<file path="src/rtl/uart_rx_if.sv">
`default_nettype none
// ============================================================================
//  Module      : uart_rx_if
//  Description : Serial receive bundle: the incoming line plus the received
//                word, its completion pulse, error flags and busy status.
//                master modport = line driver / result consumer
//                slave  modport = receiver
//  Ports       : rx (line, idle 1), rx_data[DATA_BITS], valid, parity_err,
//                frame_err, busy
//  Revision    : 1.0  initial release
// ============================================================================
interface uart_rx_if #(
    parameter int DATA_BITS = 8
);
    logic                 rx;
    logic [DATA_BITS-1:0] rx_data;
    logic                 valid;
    logic                 parity_err;
    logic                 frame_err;
    logic                 busy;

    modport master (
        output rx,
        input  rx_data, valid, parity_err, frame_err, busy
    );

    modport slave (
        input  rx,
        output rx_data, valid, parity_err, frame_err, busy
    );
endinterface
`default_nettype wire

</file>
<file path="src/rtl/uart_rx.sv">
`default_nettype none
// ============================================================================
//  Module      : uart_rx
//  Description : UART receiver. The line is synchronised through two flops,
//                a start edge is detected from IDLE and every bit is sampled
//                once, at mid-bit, using a counter restarted at each sample.
//                Frames with parity or stop-bit errors are still reported.
//  Ports       : clk          - clock, rising edge
//                rst          - synchronous active-high reset
//                bus (slave)  - rx in; rx_data, valid, parity_err,
//                               frame_err, busy out
//  Revision    : 1.0  initial release
// ============================================================================
module uart_rx #(
    parameter int    DATA_BITS    = 8,
    parameter string PARITY_BIT   = "none",
    parameter int    STOP_BITS    = 1,
    parameter int    UART_CLK_DIV = 10
) (
    input  wire logic clk,
    input  wire logic rst,
    uart_rx_if.slave  bus
);

    localparam int c_CNT_W = $clog2(UART_CLK_DIV);
    localparam int c_BIT_W = $clog2(DATA_BITS + 1);

    localparam logic [c_CNT_W-1:0] c_HALF      = c_CNT_W'(UART_CLK_DIV / 2);
    localparam logic [c_CNT_W-1:0] c_FULL      = c_CNT_W'(UART_CLK_DIV - 1);
    localparam logic [c_BIT_W-1:0] c_LAST_DATA = c_BIT_W'(DATA_BITS - 1);
    localparam logic [c_BIT_W-1:0] c_LAST_STOP = c_BIT_W'(STOP_BITS - 1);
    localparam bit                 c_HAS_PAR   = (PARITY_BIT != "none");
    localparam bit                 c_ODD       = (PARITY_BIT == "odd");

    typedef enum logic [2:0] {
        IDLE      = 3'd0,
        START     = 3'd1,
        DATA      = 3'd2,
        PARITY    = 3'd3,
        STOP      = 3'd4,
        WAIT_HIGH = 3'd5
    } state_t;

    state_t                 state_q;
    logic                   sync1_q;
    logic                   sync2_q;      // rx_s: synchronised line
    logic [c_CNT_W-1:0]     cnt_q;        // cycles since T0 / last sample
    logic [c_BIT_W-1:0]     bit_q;        // data or stop bit index
    logic [DATA_BITS-1:0]   shift_q;
    logic                   par_q;        // running XOR of data (+ parity) samples
    logic                   ferr_acc_q;   // a non-final stop bit was 0
    logic [DATA_BITS-1:0]   rx_data_q;
    logic                   valid_q;
    logic                   perr_q;
    logic                   ferr_q;
    logic                   busy_q;

    // The start bit is sampled half a bit after T0; every later bit one
    // full bit after the previous sample (counter restarts at each sample).
    logic w_tick;
    assign w_tick = (state_q == START) ? (cnt_q == c_HALF) : (cnt_q == c_FULL);

    always_ff @(posedge clk) begin
        if (rst) begin
            state_q    <= IDLE;
            sync1_q    <= 1'b1;
            sync2_q    <= 1'b1;
            cnt_q      <= '0;
            bit_q      <= '0;
            shift_q    <= '0;
            par_q      <= 1'b0;
            ferr_acc_q <= 1'b0;
            rx_data_q  <= '0;
            valid_q    <= 1'b0;
            perr_q     <= 1'b0;
            ferr_q     <= 1'b0;
            busy_q     <= 1'b0;
        end else begin
            sync1_q <= bus.rx;
            sync2_q <= sync1_q;
            valid_q <= 1'b0;
            cnt_q   <= cnt_q + c_CNT_W'(1);

            case (state_q)
                IDLE: begin
                    cnt_q <= '0;
                    bit_q <= '0;
                    if (!sync2_q) begin
                        state_q <= START;
                        busy_q  <= 1'b1;
                    end
                end

                START: begin
                    if (w_tick) begin
                        cnt_q <= '0;
                        if (sync2_q) begin
                            // Line was high again at mid-bit: false start.
                            state_q <= IDLE;
                            busy_q  <= 1'b0;
                        end else begin
                            state_q    <= DATA;
                            par_q      <= 1'b0;
                            ferr_acc_q <= 1'b0;
                        end
                    end
                end

                DATA: begin
                    if (w_tick) begin
                        cnt_q   <= '0;
                        shift_q <= {sync2_q, shift_q[DATA_BITS-1:1]};
                        par_q   <= par_q ^ sync2_q;
                        if (bit_q == c_LAST_DATA) begin
                            bit_q   <= '0;
                            state_q <= c_HAS_PAR ? PARITY : STOP;
                        end else begin
                            bit_q <= bit_q + c_BIT_W'(1);
                        end
                    end
                end

                PARITY: begin
                    if (w_tick) begin
                        cnt_q   <= '0;
                        par_q   <= par_q ^ sync2_q;
                        state_q <= STOP;
                    end
                end

                STOP: begin
                    if (w_tick) begin
                        cnt_q <= '0;
                        if (bit_q == c_LAST_STOP) begin
                            bit_q     <= '0;
                            valid_q   <= 1'b1;
                            rx_data_q <= shift_q;
                            ferr_q    <= ferr_acc_q | ~sync2_q;
                            // par_q holds XOR(data, parity): 0 is good for
                            // even, 1 is good for odd.
                            perr_q    <= c_HAS_PAR & (par_q ^ c_ODD);
                            // A line still low here is a break: hold off
                            // until it returns high so no phantom frames start.
                            state_q   <= sync2_q ? IDLE : WAIT_HIGH;
                            busy_q    <= ~sync2_q;
                        end else begin
                            bit_q      <= bit_q + c_BIT_W'(1);
                            ferr_acc_q <= ferr_acc_q | ~sync2_q;
                        end
                    end
                end

                WAIT_HIGH: begin
                    cnt_q <= '0;
                    if (sync2_q) begin
                        state_q <= IDLE;
                        busy_q  <= 1'b0;
                    end
                end

                default: begin
                    state_q <= IDLE;
                    busy_q  <= 1'b0;
                end
            endcase
        end
    end

    assign bus.rx_data    = rx_data_q;
    assign bus.valid      = valid_q;
    assign bus.parity_err = perr_q;
    assign bus.frame_err  = ferr_q;
    assign bus.busy       = busy_q;

endmodule
`default_nettype wire

</file>
<file path="src/flat_wrapper.sv">
// flat-port wrapper written by rule: the top's interface ports become plain ports
module uart_rx_flat 
#(
    parameter int    DATA_BITS    = 8,
    parameter string PARITY_BIT   = "    ",
    parameter int    STOP_BITS    = 1,
    parameter int    UART_CLK_DIV = 10
)
  (clk, rst, bus_rx, bus_rx_data, bus_valid, bus_parity_err, bus_frame_err, bus_busy);
  uart_rx_if #(.DATA_BITS(DATA_BITS)) bus_i ();
  input  wire logic clk;
  input  wire logic rst;
  input wire logic [$bits(bus_i.rx)-1:0] bus_rx;
  output wire logic [$bits(bus_i.rx_data)-1:0] bus_rx_data;
  output wire logic [$bits(bus_i.valid)-1:0] bus_valid;
  output wire logic [$bits(bus_i.parity_err)-1:0] bus_parity_err;
  output wire logic [$bits(bus_i.frame_err)-1:0] bus_frame_err;
  output wire logic [$bits(bus_i.busy)-1:0] bus_busy;
  assign bus_i.rx = bus_rx;
  assign bus_rx_data = bus_i.rx_data;
  assign bus_valid = bus_i.valid;
  assign bus_parity_err = bus_i.parity_err;
  assign bus_frame_err = bus_i.frame_err;
  assign bus_busy = bus_i.busy;
  uart_rx #(.DATA_BITS(DATA_BITS), .PARITY_BIT(PARITY_BIT), .STOP_BITS(STOP_BITS), .UART_CLK_DIV(UART_CLK_DIV)) u_core (.clk(clk), .rst(rst), .bus(bus_i));
endmodule
</file>
<file path="config.mk">
export PLATFORM = ihp-sg13g2
export DESIGN_NAME = uart_rx_flat
export DESIGN_NICKNAME = d
export VERILOG_FILES = /design/src/rtl/uart_rx_if.sv /design/src/rtl/uart_rx.sv /design/src/flat_wrapper.sv
export SDC_FILE = /design/constraint.sdc
export NUM_CORES = 1
export LEC_CHECK = 0
export BUFFER_PORTS_ARGS = -buffer_cell sg13g2_buf_2
export CORE_MARGIN = 20
export CORE_UTILIZATION = 55
export CTS_CLUSTER_SIZE = 7
export DETAILED_ROUTE_END_ITERATION = 6
export PLACE_DENSITY = 0.82
export SYNTH_ARGS = -nofsm -noshare
export SYNTH_HDL_FRONTEND = slang
export SYNTH_SLANG_ARGS = --single-unit
export TNS_END_PERCENT = 5
</file>
<file path="constraint.sdc">
create_clock -name clk -period 1.5 [get_ports clk]
set_input_delay 0.3 -clock clk [delete_from_list [all_inputs] [get_ports clk]]
set_output_delay 0.3 -clock clk [all_outputs]
set_load 0.05 [all_outputs]
</file>
==> flow_summary.json, run 1 <==
{
  "run_status": "finished clean",
  "finalWeightedCongestion": 0.471,
  "io_pins": 15,
  "min_period_over_period": 0.870,
  "num_rows": 19,
  "number_of_antenna_violations_at_the_first_check_in_global_routing": 0,
  "leakage_power_figure_nw": 115,
  "drcViolationCount": 0,
  "clkPwrFrac": 0.229,
  "cts.repair_timing.setup_buffer_count": 0,
  "number_of_vias_per_cell_after_detailed_routing": 5.66,
  "drive_above_1_share": 0.103,
  "global_route_overflow": 0,
  "flip_flop_and_latch_count_after_synthesis": 35,
  "fanout_violations": 0,
  "post_synthesis_instance_area_sq_um": 3290,
  "synth.yosys.seq_area_share": 0.521,
  "wire_length_of_the_first_global_routing_pass_mm": 9.18,
  "via_count": 1544,
  "setup.worst_path.end_class": "flip-flop",
  "combinationalPowerShare": 0.108,
  "quantity_of_hold_fixing_buffers_added_after_cts": 0,
  "groute.usage.overall": 0.0594,
  "design.die.area_sq_um": 13800,
  "required_time_worst_endpoint_ns": 1.59,
  "measured_slew_at_the_worst_slew_check_pin_ns": 0.262,
  "pin_count_of_the_biggest_net_entering_global_routing": 9,
  "clkSlewWorstSetupHoldPaths_ns": 0.04,
  "p_switching_uw": 370,
  "routed_length_per_placed_instance_um": 19.8,
  "die_height_um": 117,
  "arrival_ns": 1.40,
  "syn_to_final_growth_pct": 16.5,
  "worst_hold_slack_ns": 0.244,
  "finalCriticalPeriod_ns": 1.30,
  "filler_cell_count": 296,
  "number_of_levels_in_the_clock_h_tree": 3,
  "firstDrtPassIters": 4,
  "report.final.setup_viol": 0,
  "place.port_buffers": 14,
  "initial_cell_density_of_the_core": 0.597,
  "first_global_vias": 1558,
  "worstSetupStartpointType": "flip-flop",
  "final-max-slew-violation-count": 0,
  "critical_path.max_stage_delay_ns": 0.23,
  "clk-insertion-delay-late_ns": 0.22,
  "finalNetCount": 273,
  "cts.root.buffer_cell": "buf_4",
  "critPathKind": "reg -> reg",
  "share_seq_of_total_power": 0.663,
  "synth.avg_cell_area_sq_um": 15.8,
  "yosys_warnings": 1,
  "yosysUniqueCellTypes": 30,
  "ctsLongestPathBuffers": 2,
  "largest_fanout_of_any_net_on_the_critical_path": 8,
  "placeable_core_region_sq_um": 5520,
  "cellPowerDensity_nw_per_um2": 514,
  "vdd_ir_drop_max_uv": 5590,
  "final-instance-count-excl-fill": 273,
  "routed_wl_mm": 5.41,
  "place_inst": 259,
  "power.internal_mw": 1.60,
  "cap_violations": 0,
  "finalWorstSetupSlack_ns": 0.196,
  "path_buf_inv": 1,
  "swShare": 0.188,
  "tritoncts": "built",
  "critical_path.cell_chain": "nor2b_2, nand2_2, nor4_2, buf_1, nand2_1, a21oi_1",
  "cts_inserted_buffers": 9,
  "number_of_inserted_diodes": 0,
  "detail-route-antenna-nets": 0,
  "initialDrtViolationCount": 89,
  "worst_hold_path_type": "in -> reg",
  "finalClockSkew_ns": 0.00301,
  "die_x_um": 117,
  "grt_setup_unrepaired": "no",
  "placement.setup.worst_slack_ns": 0.229,
  "setup_total_negative_slack_ns": 0,
  "critical_path.top_delay_family": "simple AND/OR/NAND/NOR gates",
  "hpwl_mm": 4.11,
  "cts_sinks": 35,
  "max_slew_margin": 0.896,
  "cts_resized": 0,
  "synth_cells": 208,
  "n_tap_cell": 0,
  "maxClockFrequency_mhz": 767,
  "crit_slowest_cell": "dfrbpq_1",
  "hold_violations": 0
}
-- kinds of logic (layout without fill, tap and decap cells) --
| group | Yosys count | in the layout | synth area share |
|---|---|---|---|
| muxes | 3 | 3 | 0.0165 |
| DFF | 35 | 35 | 0.521 |
| buffers and inverters | 19 | 50 | 0.0408 |
| and+or+nand+nor | 103 | 103 | 0.273 |
| xor gates and xnor gates | 3 | 3 | 0.0132 |
| AOI/OAI and AO/OA | 44 | 44 | 0.134 |
| other | 1 | 35 | 0.00220 |
-- power groups by stage --
stage          clock, mW  combinational (mW)  sequential (mW)
3_3_place_gp           0               0.204             1.32
4_1_cts            0.464               0.209             1.31
3_5_place_dp           0               0.207             1.32
2_1_floorplan          0               0.140             1.34
6_report           0.452               0.213             1.31
5_1_grt            0.499               0.234             1.31
-- routing by layer --
layer,vias to the layer above,track usage,wire length (um)
Metal1,829,-,-
Metal2,680,0.152,2760
Metal3,35,0.0928,2500
Metal4,0,0,150
Metal5,-,0,0
-- per-stage QoR --
| step | utilization | cell area (sq um) | power (mW) |
|---|---|---|---|
| global placement | 0.667 | 3680 | 1.52 |
| detailed placement | 0.667 | 3680 | 1.53 |
| floorplan | - | 3540 | 1.48 |
| global route | 0.695 | 3840 | 2.04 |
| CTS | 0.695 | 3840 | 1.98 |
| finish | 0.695 | 3840 | 1.97 |
-- state kept, by name (all words and copies together), names as in the netlist --
name,cells
u_core.bus.frame_err,1
u_core.bus.busy,1
u_core.ferr_acc_q,1
u_core.bus.rx_data,8
u_core.sync2_q,1
u_core.par_q,1
u_core.bus.valid,1
u_core.bus.parity_err,1
u_core.cnt_q,4
u_core.state_q,3
u_core.bit_q,4
u_core.shift_q,8
u_core.sync1_q,1
-- placed cells by master, fill, tap and decap left out, types with 6 or more instances in the layout --
master	count
nand2_1	41
dfrbpq_1	35
tiehi	35
a21oi_1	25
buf_2	14
buf_1	14
inv_1	13
nor2_1	12
nand3_1	11
nor3_1	9
buf_4	9
o21ai_1	7
nor2b_1	6
and2_1	6
-- path summary, 6_finish.rpt --
| kind | startpoint | endpoint | slack, ns | depth (start not counted) |
|---|---|---|---|---|
| worst max-delay path | u_core.cnt_q[0] | u_core.bus.rx_data[4] | 0.20 | 6 |
| worst min register to register | u_core.sync1_q | u_core.sync2_q | 0.29 | 1 |
| worst min-delay path | bus_rx | u_core.sync1_q | 0.24 | 2 |
| worst max register to register | u_core.cnt_q[0] | u_core.bus.rx_data[4] | 0.20 | 6 |
-- Yosys cell counts --
master / n / area, sq um
a21o_1: 3 / 38.1
a221oi_1: 4 / 58.1
nor3_1: 9 / 81.6
nor4_2: 2 / 43.5
dfrbpq_1: 35 / 1710
a21oi_1: 25 / 227
nand2_1: 41 / 298
a22oi_1: 5 / 54.2
o21ai_1: 7 / 63.5
mux2_1: 3 / 54.4
inv_1: 8 / 43.5
buf_4: 1 / 14.5
buf_1: 8 / 58.1
nand3b_1: 2 / 25.4
and4_1: 1 / 14.5
tiehi: 1 / 7.26
or4_1: 1 / 14.5
nor2b_2: 2 / 25.4
nor2_1: 12 / 87.1
xnor2_1: 3 / 43.5
nand4_1: 1 / 10.9
nand2b_1: 4 / 36.3
nand2_2: 1 / 10.9
nand3_1: 11 / 99.8
and3_1: 1 / 12.7
and2_1: 6 / 54.4
buf_2: 2 / 18.1
nor4_1: 1 / 10.9
or2_1: 2 / 18.1
nor2b_1: 6 / 54.4
-- final cells by class --
class,instances,area (sq um),area share
clock buffers,9,131,0.0341
inverters,8,43.5,0.0114
multi-input cells,153,1440,0.375
clock inverters,5,27.2,0.00710
repair buffers,28,229,0.0596
tie cells,35,254,0.0662
flip-flops and latches,35,1710,0.447
(Power assumes the default switching activity.)
==> run 2, diff against run 1 <==
--- a/config.mk
+++ b/config.mk
@@ -11,6 +11,7 @@
 export CTS_CLUSTER_SIZE = 7
 export DETAILED_ROUTE_END_ITERATION = 6
 export PLACE_DENSITY = 0.82
+export RECOVER_POWER = 50
 export SYNTH_ARGS = -nofsm -noshare
 export SYNTH_HDL_FRONTEND = slang
 export SYNTH_SLANG_ARGS = --single-unit
==> flow_summary.json, run 2 (same netlist as run 1, synthesis figures left out) <==
{
  "critical_path.cell_chain": "nor2b_2, nand2_2, nor4_2, buf_1, nand2_1, a21oi_1",
  "critical_path.top_delay_family": "simple AND/OR/NAND/NOR gates",
  "path_buf_inv": 1,
  "drcViolationCount": 0,
  "tritoncts": "built",
  "design.die.area_sq_um": 13800,
  "leakage_power_figure_nw": 116,
  "maxClockFrequency_mhz": 767,
  "clk-insertion-delay-late_ns": 0.22,
  "arrival_ns": 1.40,
  "n_tap_cell": 0,
  "groute.usage.overall": 0.0594,
  "final-max-slew-violation-count": 0,
  "crit_slowest_cell": "dfrbpq_1",
  "num_rows": 19,
  "finalClockSkew_ns": 0.00301,
  "via_count": 1548,
  "number_of_levels_in_the_clock_h_tree": 3,
  "worst_hold_path_type": "in -> reg",
  "hpwl_mm": 4.11,
  "cts_resized": 0,
  "initialDrtViolationCount": 96,
  "cts_sinks": 35,
  "hold_violations": 0,
  "io_pins": 15,
  "grt_setup_unrepaired": "no",
  "die_x_um": 117,
  "initial_cell_density_of_the_core": 0.597,
  "cts_inserted_buffers": 9,
  "number_of_inserted_diodes": 0,
  "most_frequent_cells_in_the_layout": "nand2_1 (41), dfrbpq_1 (35), tiehi (35)",
  "routed_length_per_placed_instance_um": 19.8,
  "cap_violations": 0,
  "finalWeightedCongestion": 0.471,
  "critPathKind": "reg -> reg",
  "run_status": "finished clean",
  "quantity_of_hold_fixing_buffers_added_after_cts": 0,
  "report.final.setup_viol": 0,
  "die_height_um": 117,
  "min_period_over_period": 0.869,
  "firstDrtPassIters": 4,
  "number_of_vias_per_cell_after_detailed_routing": 5.67,
  "wire_length_of_the_first_global_routing_pass_mm": 9.18,
  "measured_slew_at_the_worst_slew_check_pin_ns": 0.260,
  "largest_fanout_of_any_net_on_the_critical_path": 8,
  "setup.worst_path.end_class": "flip-flop",
  "critical_path.max_stage_delay_ns": 0.23,
  "routed_wl_mm": 5.41,
  "placeable_core_region_sq_um": 5520,
  "worstSetupStartpointType": "flip-flop",
  "global_route_overflow": 0,
  "vdd_ir_drop_max_uv": 5570,
  "max_slew_margin": 0.896,
  "ctsLongestPathBuffers": 2,
  "detail-route-antenna-nets": 0,
  "place.port_buffers": 14,
  "required_time_worst_endpoint_ns": 1.59,
  "pin_count_of_the_biggest_net_entering_global_routing": 9,
  "number_of_antenna_violations_at_the_first_check_in_global_routing": 0,
  "finalCriticalPeriod_ns": 1.30,
  "syn_to_final_growth_pct": 15.8,
  "finalWorstSetupSlack_ns": 0.196,
  "setup_total_negative_slack_ns": 0,
  "drive_above_1_share": 0.0549,
  "filler_cell_count": 301,
  "cts.root.buffer_cell": "buf_4",
  "cts.repair_timing.setup_buffer_count": 0,
  "first_global_vias": 1558,
  "fanout_violations": 0,
  "clkSlewWorstSetupHoldPaths_ns": 0.04,
  "finalNetCount": 273,
  "cellPowerDensity_nw_per_um2": 516,
  "placement.setup.worst_slack_ns": 0.229,
  "final_common_cell": "nand2_1"
}
-- run 2: cell types whose count changed in the layout (fill, tap and decap cells not counted) --
cell | previous run | this run
buf_1 | 14 | 27
buf_2 | 14 | 1
-- run 2: final cells by class --
type	instances	area, sq um	share of cell area
Clock inverter	5	27.2	0.00714
Timing Repair Buffer	28	205	0.0538
Tie cell	35	254	0.0666
Inverter	8	43.5	0.0114
Clock buffer	9	131	0.0343
Sequential cell	35	1710	0.450
Multi-Input combinational cell	153	1440	0.377
-- run 2: final timing paths --
path / slack [ns] / cells past startpoint / from / to
min reg2reg: 0.29 / 1 / u_core.sync1_q / u_core.sync2_q
max reg2reg: 0.20 / 6 / u_core.cnt_q[0] / u_core.bus.rx_data[4]
min: 0.25 / 2 / bus_rx / u_core.sync1_q
max: 0.20 / 6 / u_core.cnt_q[0] / u_core.bus.rx_data[4]
-- run 2: routing by layer --
metal,GRT usage,routed length (um),part of all wire,vias up
Metal5,0,0,0,-
Metal3,0.0928,2500,0.46,34
Metal2,0.152,2750,0.51,685
Metal1,-,-,-,829
Metal4,0,156,0.029,0
-- run 2: worst reg2reg max path, stage by stage (launching register included) --
cell and delay [ns]:
dfrbpq_1 0.23, nor2b_2 0.21, nand2_2 0.14, nor4_2 0.19, buf_1 0.21, nand2_1 0.11, a21oi_1 0.08
-- run 2: stage by stage --
step | cells | instance area (sq um) | hold slack, ns | power [mW] | utilization
after CTS | 273 | 3840 | 0.241 | 1.98 | 0.695
after global placement | 259 | 3680 | 0.278 | 1.52 | 0.667
after global routing | 273 | 3810 | 0.238 | 2.04 | 0.691
after detailed placement | 259 | 3680 | 0.279 | 1.53 | 0.667
after floorplan | 242 | 3540 | 0.266 | 1.48 | -
final | 273 | 3810 | 0.245 | 1.97 | 0.691
-- run 2: power breakdown --
group	internal (mW)	total, mW	switching [mW]
sequential	1.29	1.31	0.0139
clock	0.230	0.451	0.221
combinational	0.0764	0.210	0.134
total	1.60	1.97	0.369
==> run 3, diff against run 2 <==
--- a/config.mk
+++ b/config.mk
@@ -10,6 +10,7 @@
 export CORE_UTILIZATION = 55
 export CTS_CLUSTER_SIZE = 7
 export DETAILED_ROUTE_END_ITERATION = 6
+export GPL_TIMING_DRIVEN = 0
 export PLACE_DENSITY = 0.82
 export RECOVER_POWER = 50
 export SYNTH_ARGS = -nofsm -noshare
==> flow_summary.json, run 3 (same netlist as run 1, synthesis figures left out) <==
{
  "hpwl_mm": 4.31,
  "initial_cell_density_of_the_core": 0.597,
  "initialDrtViolationCount": 165,
  "groute.usage.overall": 0.0608,
  "n_tap_cell": 0,
  "setup.worst_path.end_class": "flip-flop",
  "required_time_worst_endpoint_ns": 1.60,
  "measured_slew_at_the_worst_slew_check_pin_ns": 0.283,
  "clk-insertion-delay-late_ns": 0.23,
  "place_inst": 264,
  "routed_length_per_placed_instance_um": 19.9,
  "drive_above_1_share": 0.0638,
  "run_status": "finished clean",
  "cts_resized": 0,
  "final_common_cell": "nand2_1",
  "design.die.area_sq_um": 13800,
  "finalClockSkew_ns": 0.00364,
  "num_rows": 19,
  "die_height_um": 117,
  "largest_fanout_of_any_net_on_the_critical_path": 8,
  "worstSetupStartpointType": "flip-flop",
  "fanout_violations": 0,
  "filler_cell_count": 278,
  "global_route_overflow": 0,
  "tritoncts": "built",
  "post_dp_cell_area_sq_um": 3720,
  "arrival_ns": 1.48,
  "finalNetCount": 282,
  "number_of_inserted_diodes": 0,
  "via_count": 1627,
  "min_period_over_period": 0.921,
  "final-instance-count-excl-fill": 282,
  "routed_wl_mm": 5.62,
  "pin_count_of_the_biggest_net_entering_global_routing": 9,
  "place.port_buffers": 13,
  "cellPowerDensity_nw_per_um2": 507,
  "cts_inserted_buffers": 9,
  "max_slew_margin": 0.887,
  "totalPowerFinal_mw": 1.97,
  "critPathKind": "reg -> reg",
  "firstDrtPassIters": 4,
  "most_frequent_cells_in_the_layout": "nand2_1 (41), dfrbpq_1 (35), tiehi (35)",
  "worst_hold_slack_ns": 0.238,
  "placement.setup.worst_slack_ns": 0.0740,
  "finalWorstSetupSlack_ns": 0.119,
  "cap_violations": 0,
  "ctsLongestPathBuffers": 2,
  "drcViolationCount": 0,
  "finalCriticalPeriod_ns": 1.38,
  "cts.root.buffer_cell": "buf_4",
  "vdd_ir_drop_max_uv": 5860,
  "number_of_antenna_violations_at_the_first_check_in_global_routing": 0,
  "detail-route-antenna-nets": 0,
  "layout.area.seq_sq_um": 1710,
  "final-max-slew-violation-count": 0,
  "area_used_by_multi_input_combinational_logic_sq_um": 1440,
  "clkSlewWorstSetupHoldPaths_ns": 0.04,
  "syn_to_final_growth_pct": 18.1,
  "utilization": 0.705,
  "first_global_vias": 1571,
  "io_pins": 15,
  "wire_length_of_the_first_global_routing_pass_mm": 9.30,
  "setup_total_negative_slack_ns": 0,
  "number_of_levels_in_the_clock_h_tree": 3,
  "number_of_vias_per_cell_after_detailed_routing": 5.77,
  "report.final.setup_viol": 0,
  "finalWeightedCongestion": 0.471,
  "final_cell_area_sq_um": 3890,
  "cts_sinks": 35,
  "grt_setup_unrepaired": "no",
  "maxClockFrequency_mhz": 724,
  "worst_hold_path_type": "in -> reg",
  "leakage_power_figure_nw": 114,
  "hold_violations": 0,
  "die_x_um": 117,
  "placeable_core_region_sq_um": 5520
}
run 3: changes by cell type in the layout (fill, tap and decap cells not counted):
cell,before,now
buf_1,27,33
buf_2,1,3
buf_4,9,10
run 3: per-layer routing:
metal / up-vias / track usage / share of wire / wire length [um]
Metal5: - / 0 / 0.0014 / 8
Metal4: 3 / 0 / 0.035 / 197
Metal3: 49 / 0.0933 / 0.44 / 2460
Metal2: 726 / 0.158 / 0.53 / 2960
Metal1: 849 / - / - / -
run 3: worst max-delay path: stages (launching register included):
cell      delay [ns]
dfrbpq_1        0.23
inv_1           0.16
and3_1          0.15
buf_2           0.12
nand4_1         0.19
buf_4           0.13
buf_1           0.14
nand2_1         0.07
a21oi_1         0.08
run 3: what timing repair did:
| action | 4_1_cts | 5_1_grt |
|---|---|---|
| endpoints found under the setup margin | 0 | 7 |
| setup buffers | 0 | 4 |
| hold buffers | 0 | 0 |
run 3: where the power goes:
| part | internal [mW] | switching (mW) | total [mW] |
|---|---|---|---|
| registers | 1.29 | 0.0175 | 1.31 |
| logic | 0.0796 | 0.132 | 0.212 |
| clock network | 0.229 | 0.221 | 0.450 |
| total | 1.60 | 0.371 | 1.97 |
run 3: final cells by class:
| cell class | instances | share of cell area |
|---|---|---|
| sequential | 35 | 0.441 |
| multi-input combinational | 153 | 0.370 |
| tie | 35 | 0.0653 |
| timing repair buffer | 26 | 0.0490 |
| clock buffer | 9 | 0.0336 |
| buffer | 11 | 0.0233 |
| inverter | 8 | 0.0112 |
| clock inverter | 5 | 0.00700 |
run 3: path summary, 6_finish.rpt:
path	start	to	slack, ns	cells after the start
min	bus_rx	u_core.sync1_q	0.24	2
max reg2reg	u_core.state_q[0]	u_core.bus.rx_data[1]	0.12	8
min reg2reg	u_core.shift_q[0]	u_core.bus.rx_data[0]	0.30	2
max	u_core.state_q[0]	u_core.bus.rx_data[1]	0.12	8
